`src/rtl/sr_latch_driver.sv`:
```
// sr_latch_driver: drives an active-low notS/notR latch with single-sided,
// minimum-width pulses, then reads Q/notQ back through synchronizers to
// confirm the latch took the requested value.
module sr_latch_driver #(
   parameter int PULSE_CYCLES  = 4,   // cycles the selected input is held low (>=1)
   parameter int SETTLE_CYCLES = 2    // idle-high cycles before readback (>=2)
) (
   input  logic clk,
   input  logic rst,
   input  logic set_req,
   input  logic clr_req,
   input  logic q_in,
   input  logic notq_in,
   output logic notS,
   output logic notR,
   output logic busy,
   output logic done,
   output logic error,
   output logic state_q
);

   localparam int MAXC = (PULSE_CYCLES > SETTLE_CYCLES) ? PULSE_CYCLES : SETTLE_CYCLES;
   localparam int CW   = (MAXC > 1) ? $clog2(MAXC) : 1;

   typedef enum logic [1:0] {IDLE, PULSE, SETTLE, CHECK} fsmState_t;

   fsmState_t      fsmState;
   logic [CW-1:0]  cnt;
   logic           op;        // 1 = set, 0 = clear
   logic [1:0]     qSync;
   logic [1:0]     notqSync;
   logic           pairOk;

   // Two-flop synchronizers for the asynchronous latch feedback
   always_ff @(posedge clk) begin
      if (rst) begin
         qSync    <= '0;
         notqSync <= '0;
      end else begin
         qSync    <= {qSync[0], q_in};
         notqSync <= {notqSync[0], notq_in};
      end
   end

   // A Q==notQ pair can never equal the expected complementary pair, so a
   // forbidden or metastable latch always shows up as a mismatch.
   assign pairOk = (qSync[1] == op) && (notqSync[1] == ~op);

   // Main sequencer; notS/notR come from a single op bit, so both can never be low
   always_ff @(posedge clk) begin
      if (rst) begin
         fsmState <= IDLE;
         cnt      <= '0;
         op       <= 1'b0;
         notS     <= 1'b1;
         notR     <= 1'b1;
         busy     <= 1'b0;
         done     <= 1'b0;
         error    <= 1'b0;
         state_q  <= 1'b0;
      end else begin
         done  <= 1'b0;
         error <= 1'b0;
         case (fsmState)
            IDLE: begin
               notS <= 1'b1;
               notR <= 1'b1;
               busy <= 1'b0;
               if (set_req && clr_req) begin
                  error <= 1'b1;
               end else if (set_req ^ clr_req) begin
                  op       <= set_req;
                  cnt      <= '0;
                  busy     <= 1'b1;
                  notS     <= ~set_req;
                  notR     <= set_req;
                  fsmState <= PULSE;
               end
            end
            PULSE: begin
               if (cnt == CW'(PULSE_CYCLES - 1)) begin
                  notS     <= 1'b1;
                  notR     <= 1'b1;
                  cnt      <= '0;
                  fsmState <= SETTLE;
               end else begin
                  cnt <= cnt + 1'b1;
               end
            end
            SETTLE: begin
               if (cnt == CW'(SETTLE_CYCLES - 1)) begin
                  cnt      <= '0;
                  fsmState <= CHECK;
               end else begin
                  cnt <= cnt + 1'b1;
               end
            end
            CHECK: begin
               state_q  <= qSync[1];
               busy     <= 1'b0;
               done     <= pairOk;
               error    <= ~pairOk;
               fsmState <= IDLE;
            end
            default: begin
               fsmState <= IDLE;
               notS     <= 1'b1;
               notR     <= 1'b1;
               busy     <= 1'b0;
            end
         endcase
      end
   end

endmodule

```
`config.mk`:
```
export PLATFORM = asap7
export DESIGN_NAME = sr_latch_driver
export DESIGN_NICKNAME = d
export VERILOG_FILES = /design/src/rtl/sr_latch_driver.sv
export SDC_FILE = /design/constraint.sdc
export NUM_CORES = 1
export LEC_CHECK = 0
export BUFFER_PORTS_ARGS = -buffer_cell BUFx2_ASAP7_75t_R
export CORE_MARGIN = 3
export CORE_UTILIZATION = 30
export CORNER = WC
export DETAILED_ROUTE_END_ITERATION = 16
export SLEW_MARGIN = 20
export SYNTH_ARGS = -nofsm -noshare
export SYNTH_HDL_FRONTEND = slang
export SYNTH_SLANG_ARGS = --single-unit
```
`constraint.sdc`:
```
# times in ps, capacitances in fF
create_clock -name clk -period 766 [get_ports clk]
set_clock_uncertainty 15 [all_clocks]
set_input_delay 153.2 -clock clk [delete_from_list [all_inputs] [get_ports clk]]
set_output_delay 153.2 -clock clk [all_outputs]
set_load 2 [all_outputs]
```
==> qor.yml, run 1 <==
outcome:
  status: "finished clean"
sta:
  fin_crit_ps: 385
  setup_tns_ps: 0
  setup_violations: 0
  slew-limit-headroom_pct: 51.5
  rsz0062_at_grt: "false"
  fin_crit_sh_pct: 50.3
  finalHoldViolations: 0
  tightest_slew_ps: 155
  setup_slack_ps: 381
  slew_viol_final: 0
  max_freq_ghz: 2.60
critical_path:
  critical_path.max_fanout: 2
  start_kind: "flip-flop"
  slowest_delay_ps: 92
  arrival_ps: 217
  cp_slowest_cell: "DFFHQNx1"
  critPathKind: "reg2out"
  required_ps: 598
  endpoint_kind: "primary output"
  crit_chain: "INVx1 -> BUFx2"
  path_delay_family: "flip-flops"
  critPathBufInv: 2
job:
  maxCapViolCount: 0
clock_tree:
  cts-root-buf: "BUFx2"
  cts.sink_count: 15
  clk_latency_ps: 63
  htreeDepth: 1
  holdBufCountCts: 0
  cts_tree: "built"
  cts.clk_slew.worst_paths_ps: 42
  post-cts-setup-buffers: 0
  clock_path_buffers: 2
  cts_buffers: 3
  cts_resized: 0
yosys:
  syn_area_um2: 11.2
  synthCells: 87
  synth.distinct_cells: 25
  synth_area_leaders: "DFFHQNx1 39%, NOR2x1 5.5%, INVx1 5.1%"
  ys_ff_latch: 15
  synth.top_cell.area_share_pct: 39.1
  postSynthAreaPerCell_um2: 0.129
  synth_area_leader_cell: "DFFHQNx1"
  seq_area_frac_synth_pct: 39.1
  synth_nets: 93
  ys_warn_count: 1
routing:
  dr.pass1.iters: 2
  wirelength_um: 183
  via_count: 701
  drtIter0Drc: 6
  routedWlPerCell_um: 1.35
  drc: 0
  viasPerCell: 5.15
  ant_nets: 0
floorplanning:
  die_area_um2: 147
  core_area_um2: 34.3
  row_count: 21
  initial_core_util_pct: 32.6
  die_width_um: 12.1
  die_y_um: 12.1
  ios: 12
cells_and_area:
  syn2layout_area_growth_pct: 13.9
  diodes: 0
  drive_above_1_share_pct: 35.1
  fin_nets: 101
global_route:
  grt_max_degree: 14
  grt-ovfl-total: 0
  grt_pass1_wl_um: 294
  grt_pass1_vias: 646
  grt_use_total_pct: 1.58
place:
  post-place-ws_ps: 385
  dp_hpwl_um: 143
  port_buffers: 11
  gp_congestion: 0.458
pwr:
  vdd_drop_max_uv: 627
  power_leakage_nw: 138
  power_density_nw_per_um2: 2800
worst_hold_path:
  hold_path_class: "reg2reg"
## cell usage in the layout (no fill, tap or decap), drive strengths merged, types with 2 or more instances in the layout
cell type / Yosys / routed
AND2: 5 / 5
XNOR2: 2 / 2
INV: 14 / 14
NAND2: 6 / 6
OA21: 3 / 3
OR3: 5 / 5
OA211: 3 / 3
NOR2: 7 / 7
AND5: 2 / 2
AO31: 2 / 2
AND3: 4 / 4
BUF: 8 / 15
AND4: 2 / 2
DFFHQN: 15 / 15
AO32: 2 / 2
## routing by layer
metal,share of wire (%),vias up,wire [um],track usage [%]
M1,-,299,-,-
M2,44,363,81,3.57
M3,34,32,62,1.97
M4,11,7,20,1.37
M5,10,0,19,1.06
M6,0,0,0,0
M7,0,-,0,0
## per-stage QoR
step	hold WS [ps]	instances	total power [mW]	utilization, %	cell area, um^2
final	58.0	136	0.0357	37.2	12.7
after detailed placement	58.2	132	0.0267	36.3	12.5
after global placement	58.5	132	0.0266	36.3	12.5
after floorplan	55.6	87	0.0260	-	11.2
after global routing	61.1	136	0.0371	37.2	12.7
after CTS	58.1	136	0.0361	37.2	12.7
## cell families (layout without fill, tap and decap cells)
kind of cell / Yosys count / after routing / share of synthesized area (%)
simple gates: 34 / 34 / 28.2
xor+xnor: 2 / 2 / 2.87
buf+inv: 22 / 29 / 12.4
compound gates: 14 / 14 / 17.5
flops: 15 / 15 / 39.1
## power by group
group	internal [mW]	total (mW)	switching, mW
Clock	0.00413	0.00985	0.00572
Sequential	0.0193	0.0207	0.00134
Combinational	0.00267	0.00523	0.00247
Total	0.0261	0.0357	0.00954
## layout make-up
cell class              instances  area (um^2)
well taps                      42         1.22
flip-flops and latches         15         4.37
clock buffers                   4        0.292
fillers                       167         21.5
multi-input cells              50         5.42
repair buffers                 11        0.802
inverters                      14        0.627
## path summary, 6_finish.rpt
path | from | to | slack, ps | cells after the start
min reg2reg | qSync[0] | qSync[1] | 58 | 1
min | qSync[0] | qSync[1] | 58 | 1
max | notS | notS | 381 | 2
max reg2reg | fsmState[0] | cnt[1] | 421 | 3
## cells in the mapped netlist
master	n
AND5x1	2
OR4x1	1
BUFx3	2
OAI22x1	1
OR3x1	5
DFFHQNx1	15
OR2x2	1
AOI21x1	1
AND3x1	4
OA31x2	1
INVx1	13
XNOR2x2	2
NAND3x1	1
BUFx6f	2
OA211x2	3
BUFx2	4
AO32x1	2
AO31x2	2
AND2x2	5
AND4x1	2
NAND2x1	6
OA21x2	3
INVx2	1
NOR2x1	7
OAI21x1	1
## worst register-to-register path, stage by stage (launching register included)
cell and delay (ps):
DFFHQNx1 147, INVx1 64, OA211x2 61, OR4x1 56
## state kept, by name (all words and copies together), names as in the netlist
register	count
state_q	1
busy	1
qSync	2
notS	1
notR	1
error	1
cnt	2
op	1
notqSync	2
done	1
fsmState	2
Note: power is estimated with default switching activity, not from simulation.
==> run 2, diff against run 1 <==
==> constraint.sdc (replaced) <==
# times in ps, capacitances in fF
create_clock -name clk -period 376 [get_ports clk]
set_clock_uncertainty 15 [all_clocks]
set_input_delay 75.2 -clock clk [delete_from_list [all_inputs] [get_ports clk]]
set_output_delay 75.2 -clock clk [all_outputs]
set_load 2 [all_outputs]
==> run 2 against run 1 <==
Effect of this change:
- routed wire length up 3.3%
- core utilization up 0.21 points
- sequential power up 100%
- clock-buffer cell count unchanged
- first-iteration DRC count down 50%
- register-to-register slack worse by 380 ps
==> qor.yml, run 2 (synthesis gave the netlist of run 1 again) <==
pwr:
  p_comb_share_pct: 15.4  # +0.8 points
  p_int_mw: 0.0533  # +100%
  switchingPower_mw: 0.0195  # +100%
  p_clk_share_pct: 27.5  # about the same
  power_density_nw_per_um2: 5690  # +100%
  pwr-share-seq_pct: 57.1  # -0.7 points
  power_leakage_nw: 139  # +0.68%
  vdd_drop_max_uv: 1610  # +160%
  sw_frac_of_total_pct: 26.8  # +0.098 points
clock_tree:
  cts.clk_slew.worst_paths_ps: 41  # about the same
  clk_latency_ps: 63  # about the same
  cts.sink_count: 15  # unchanged
  cts_buffers: 3  # unchanged
  holdBufCountCts: 0  # unchanged
  cts_tree: "built"
  clock_path_buffers: 2  # unchanged
  post-cts-setup-buffers: 0  # unchanged
  cts_resized: 0  # unchanged
  htreeDepth: 1  # unchanged
  cts-root-buf: "BUFx2"
sta:
  slew-limit-headroom_pct: 51.6  # +0.088 points
  setup_slack_ps: 43.5  # -337 ps
  fin_crit_ps: 333
  hold_slack_ps: 20.4  # -37.6 ps
  tightest_slew_ps: 155  # -0.282 ps
  setup_violations: 0  # unchanged
  max_freq_ghz: 3.01
  setup_tns_ps: 0  # unchanged
  finalHoldViolations: 0  # unchanged
  slew_viol_final: 0  # unchanged
  fin_crit_sh_pct: 88.4
  rsz0062_at_grt: "false"
global_route:
  grt_pass1_vias: 717  # +11%
  grt_max_degree: 14  # unchanged
  grt_pass1_wl_um: 315  # +7.1%
  grt_use_total_pct: 1.68  # +0.10 points
  grt-ovfl-total: 0  # unchanged
critical_path:
  endpoint_kind: "flip-flop"
  critical_path.max_fanout: 13  # +11
  reg2regPathDepth: 3  # unchanged
  crit_start: "fsmState[1]"
  r2r-end: "fsmState[0]"
  arrival_ps: 366  # +149 ps
  rrSetupSlack_ps: 43  # -378 ps
  critPathKind: "reg2reg"
  start_kind: "flip-flop"
  r2r_start: "fsmState[1]"
  required_ps: 410  # -188 ps
worst_hold_path:
  hp-start: "q_in"
  holdPathEnd: "qSync[0]"
  holdPathStages: 2  # +1
  hold_path_class: "in2reg"
place:
  port_buffers: 11  # unchanged
  gp_congestion: 0.455  # -0.50%
  dp_hpwl_um: 153  # +7.4%
  post-place-ws_ps: 43.3  # -341 ps
routing:
  route.m3.wl_um: 79  # +27%
  ant_nets: 0  # unchanged
  wirelength_um: 189  # +3.3%
  via_count: 702  # +0.14%
  wl_m2_um: 78  # -3.7%
  m4WireLength_um: 17  # -15%
  routedWlPerCell_um: 1.38  # +2.5%
  viasPerCell: 5.12  # -0.59%
  drc: 0  # unchanged
  dr.pass1.iters: 3  # +1
  drtIter0Drc: 3  # -3
cells_and_area:
  layout_common_cells: "16 x BUFx2, 15 x DFFHQNx1, 13 x INVx1"
  drive_above_1_share_pct: 35.8  # +0.68 points
  fin_nets: 102  # +0.99%
  diodes: 0  # unchanged
  final_common_cell: "BUFx2"
  syn2layout_area_growth_pct: 14.6
floorplanning:
  die_width_um: 12.1  # unchanged
  initial_core_util_pct: 32.6  # unchanged
  die_area_um2: 147  # unchanged
  row_count: 21  # unchanged
  die_y_um: 12.1  # unchanged
  ios: 12  # unchanged
  core_area_um2: 34.3  # unchanged
job:
  maxCapViolCount: 0  # unchanged
outcome:
  status: "finished clean"
-- run 2: changes by cell type in the layout (fill, tap and decap cells not counted) --
cell   before  now
BUFx2      15   16
-- run 2: final cells by class --
type | count | area, um^2
fill | 169 | 21.5
multi-input combinational | 50 | 5.42
sequential | 15 | 4.37
tap | 42 | 1.22
timing repair buffer | 12 | 0.875
inverter | 14 | 0.627
clock buffer | 4 | 0.292
-- run 2: power by group through the flow --
stage / registers, mW / logic, mW / clock network, mW
after detailed placement: 0.0432 / 0.0113 / 0
after CTS: 0.0417 / 0.0114 / 0.0203
final: 0.0417 / 0.0112 / 0.0200
after floorplan: 0.0426 / 0.0103 / 0
after global routing: 0.0419 / 0.0119 / 0.0216
after global placement: 0.0432 / 0.0113 / 0
-- run 2: metrics by stage --
stage,instances,util (%),total power [mW],instance area [um^2]
after global routing,137,37.4,0.0754,12.8
after global placement,133,36.5,0.0544,12.5
final,137,37.4,0.0729,12.8
after CTS,137,37.4,0.0734,12.8
after floorplan,87,-,0.0529,11.2
after detailed placement,133,36.5,0.0545,12.5
-- run 2: critical path, cell delays in order (launching register included) --
cell,delay (ps)
DFFHQNx1,141
INVx1,70
AND3x1,52
OA31x2,39
-- run 2: worst max path at each step --
| stage | to | slack, ps | cells past startpoint |
|---|---|---|---|
| after floorplan | fsmState[0] | 77 | 4 |
| after global routing | fsmState[0] | 30 | 3 |
| after global placement | fsmState[0] | 50 | 3 |
| after CTS | fsmState[0] | 43 | 3 |
| final | fsmState[0] | 43 | 3 |
| after detailed placement | fsmState[0] | 43 | 3 |
-- run 2: per-layer routing --
layer	part of all wire [%]	vias to the layer above	track usage, %
M5	6.9	0	0.819
M2	41	370	3.36
M1	-	301	-
M6	0	0	0
M7	0	-	0
M3	42	24	2.73
M4	9.0	7	1.45
==> run 3, diff against run 2 <==
--- a/config.mk
+++ b/config.mk
@@ -10,6 +10,7 @@
 export CORE_UTILIZATION = 30
 export CORNER = WC
 export DETAILED_ROUTE_END_ITERATION = 16
+export PLACE_DENSITY_LB_ADDON = 0.1
 export SLEW_MARGIN = 20
 export SYNTH_ARGS = -nofsm -noshare
 export SYNTH_HDL_FRONTEND = slang
==> run 3 against run 2 <==
Effect of this change:
- sequential power about the same
- clock-buffer cell count unchanged
- design area up 1.6%
- hold slack worse by 2.3 ps
- worst setup slack better by 5.6 ps
- sequential share of layout area down 0.54 points
- sequential cell count unchanged
- critical path depth unchanged
- clock power up 36%
- core utilization up 0.60 points
- critical path type unchanged
- largest power group unchanged
==> qor.yml, run 3 (synthesis gave the netlist of run 1 again) <==
cells_and_area:
  fin_nets: 103  # +0.98%
  syn2layout_area_growth_pct: 16.4
  diodes: 0  # unchanged
  layout_common_cells: "16 x BUFx2, 15 x DFFHQNx1, 13 x INVx1"
  final_common_cell: "BUFx2"
  fill_cells: 184  # +8.9%
  drive_above_1_share_pct: 36.5  # +0.67 points
  post-route-util_pct: 38.0  # +0.60 points
sta:
  rsz0062_at_grt: "false"
  setup_violations: 0  # unchanged
  tightest_slew_ps: 145  # -10.2 ps
  fin_crit_sh_pct: 87.0  # -1.5 points
  max_freq_ghz: 3.06  # +1.7%
  finalHoldViolations: 0  # unchanged
  slew_viol_final: 0  # unchanged
  setup_tns_ps: 0  # unchanged
  fin_crit_ps: 327  # -5.56 ps
  slew-limit-headroom_pct: 54.7  # +3.2 points
pwr:
  vdd_drop_max_uv: 1500  # -6.4%
  power_density_nw_per_um2: 6160  # +8.2%
  power_leakage_nw: 144  # +3.5%
routing:
  drc: 0  # unchanged
  ant_nets: 0  # unchanged
  viasPerCell: 5.01  # -2.3%
  dr.pass1.iters: 2  # -1
  wirelength_um: 192  # +1.6%
  drtIter0Drc: 4  # +1
  routedWlPerCell_um: 1.39  # +0.85%
  via_count: 691  # -1.6%
clock_tree:
  cts_buffers: 3  # unchanged
  clock_path_buffers: 2  # unchanged
  holdBufCountCts: 0  # unchanged
  htreeDepth: 1  # unchanged
  post-cts-setup-buffers: 0  # unchanged
  clk_latency_ps: 64  # about the same
  cts-root-buf: "BUFx2"
  cts.sink_count: 15  # unchanged
  cts_tree: "built"
  cts.clk_slew.worst_paths_ps: 44  # +3 ps
  cts_resized: 0  # unchanged
global_route:
  grt_use_total_pct: 1.69  # +0.014 points
  grt-ovfl-total: 0  # unchanged
  grt_max_degree: 14  # unchanged
  grt_pass1_vias: 683  # -4.7%
  grtUsagem3_pct: 2.38  # -0.35 points
  grt_util_m4_pct: 1.74  # +0.30 points
  grt_pass1_wl_um: 314  # -0.32%
  busiest_layer: "M2"
  grt_use_m2_pct: 3.63  # +0.28 points
floorplanning:
  die_area_um2: 147  # unchanged
  die_y_um: 12.1  # unchanged
  die_width_um: 12.1  # unchanged
  initial_core_util_pct: 32.6  # unchanged
  ios: 12  # unchanged
  core_area_um2: 34.3  # unchanged
  row_count: 21  # unchanged
critical_path:
  critPathKind: "reg2reg"
  reg2regPathDepth: 3  # unchanged
  start_kind: "flip-flop"
  crit_chain: "INVx1 -> AND3x1 -> OA31x2"
  arrival_ps: 361  # -5 ps
  slowest_delay_ps: 138  # -4 ps
  critical_path.max_fanout: 12  # -1
  endpoint_kind: "flip-flop"
  cp_slowest_cell: "DFFHQNx1"
  required_ps: 410  # about the same
outcome:
  status: "finished clean"
job:
  maxCapViolCount: 0  # unchanged
place:
  gp_congestion: 0.455  # -0.11%
  dp_hpwl_um: 149  # -2.9%
  port_buffers: 11  # unchanged
worst_hold_path:
  hold_path_class: "in2reg"
  holdPathStages: 2  # unchanged
==> run 3: power by group <==
group | total [mW] | switching (mW) | leakage (nW) | internal [mW]
logic | 0.0112 | 0.00548 | 95.1 | 0.00561
clock network | 0.0273 | 0.0122 | 7.07 | 0.0151
registers | 0.0417 | 0.00242 | 41.9 | 0.0392
total | 0.0802 | 0.0201 | 144 | 0.0599
==> run 3: per-layer routing <==
layer | wire (um) | up-vias
M6 | 0 | 0
M3 | 73 | 25
M7 | 0 | -
M4 | 28 | 7
M1 | - | 303
M2 | 84 | 356
M5 | 7 | 0
==> run 3: layout make-up <==
cell class / count / area (um^2) / area share, %
clock buffers: 4 / 0.423 / 3.25
multi-input cells: 50 / 5.42 / 41.7
flip-flops and latches: 15 / 4.37 / 33.6
well taps: 42 / 1.22 / 9.41
inverters: 14 / 0.627 / 4.82
repair buffers: 13 / 0.948 / 7.28
==> run 3: path summary, 6_finish.rpt <==
| kind | slack [ps] | startpoint | end |
|---|---|---|---|
| worst min-delay path | 18 | q_in | qSync[0] |
| worst max-delay path | 49 | fsmState[1] | fsmState[0] |
| worst max register to register | 49 | fsmState[1] | fsmState[0] |
| worst min register to register | 57 | qSync[0] | qSync[1] |
==> run 3: metrics by stage <==
step | worst slack (ps) | cells | hold WS [ps] | instance area (um^2) | power (mW)
6_report | 49.1 | 138 | 18.2 | 13.0 | 0.0802
5_1_grt | 34.9 | 138 | 13.3 | 13.0 | 0.0827
4_1_cts | 49.5 | 138 | 15.5 | 13.0 | 0.0810
3_5_place_dp | 50.3 | 134 | 57.9 | 12.6 | 0.0545
3_3_place_gp | 51.6 | 134 | 57.3 | 12.6 | 0.0546
2_1_floorplan | 77.1 | 87 | 55.6 | 11.2 | 0.0529
==> run 3: critical path: cells and delay by family (launching register included) <==
kind	cells	cell delay, ps
compound gates	1	39
flops	1	138
simple gates	1	52
buf+inv	1	68
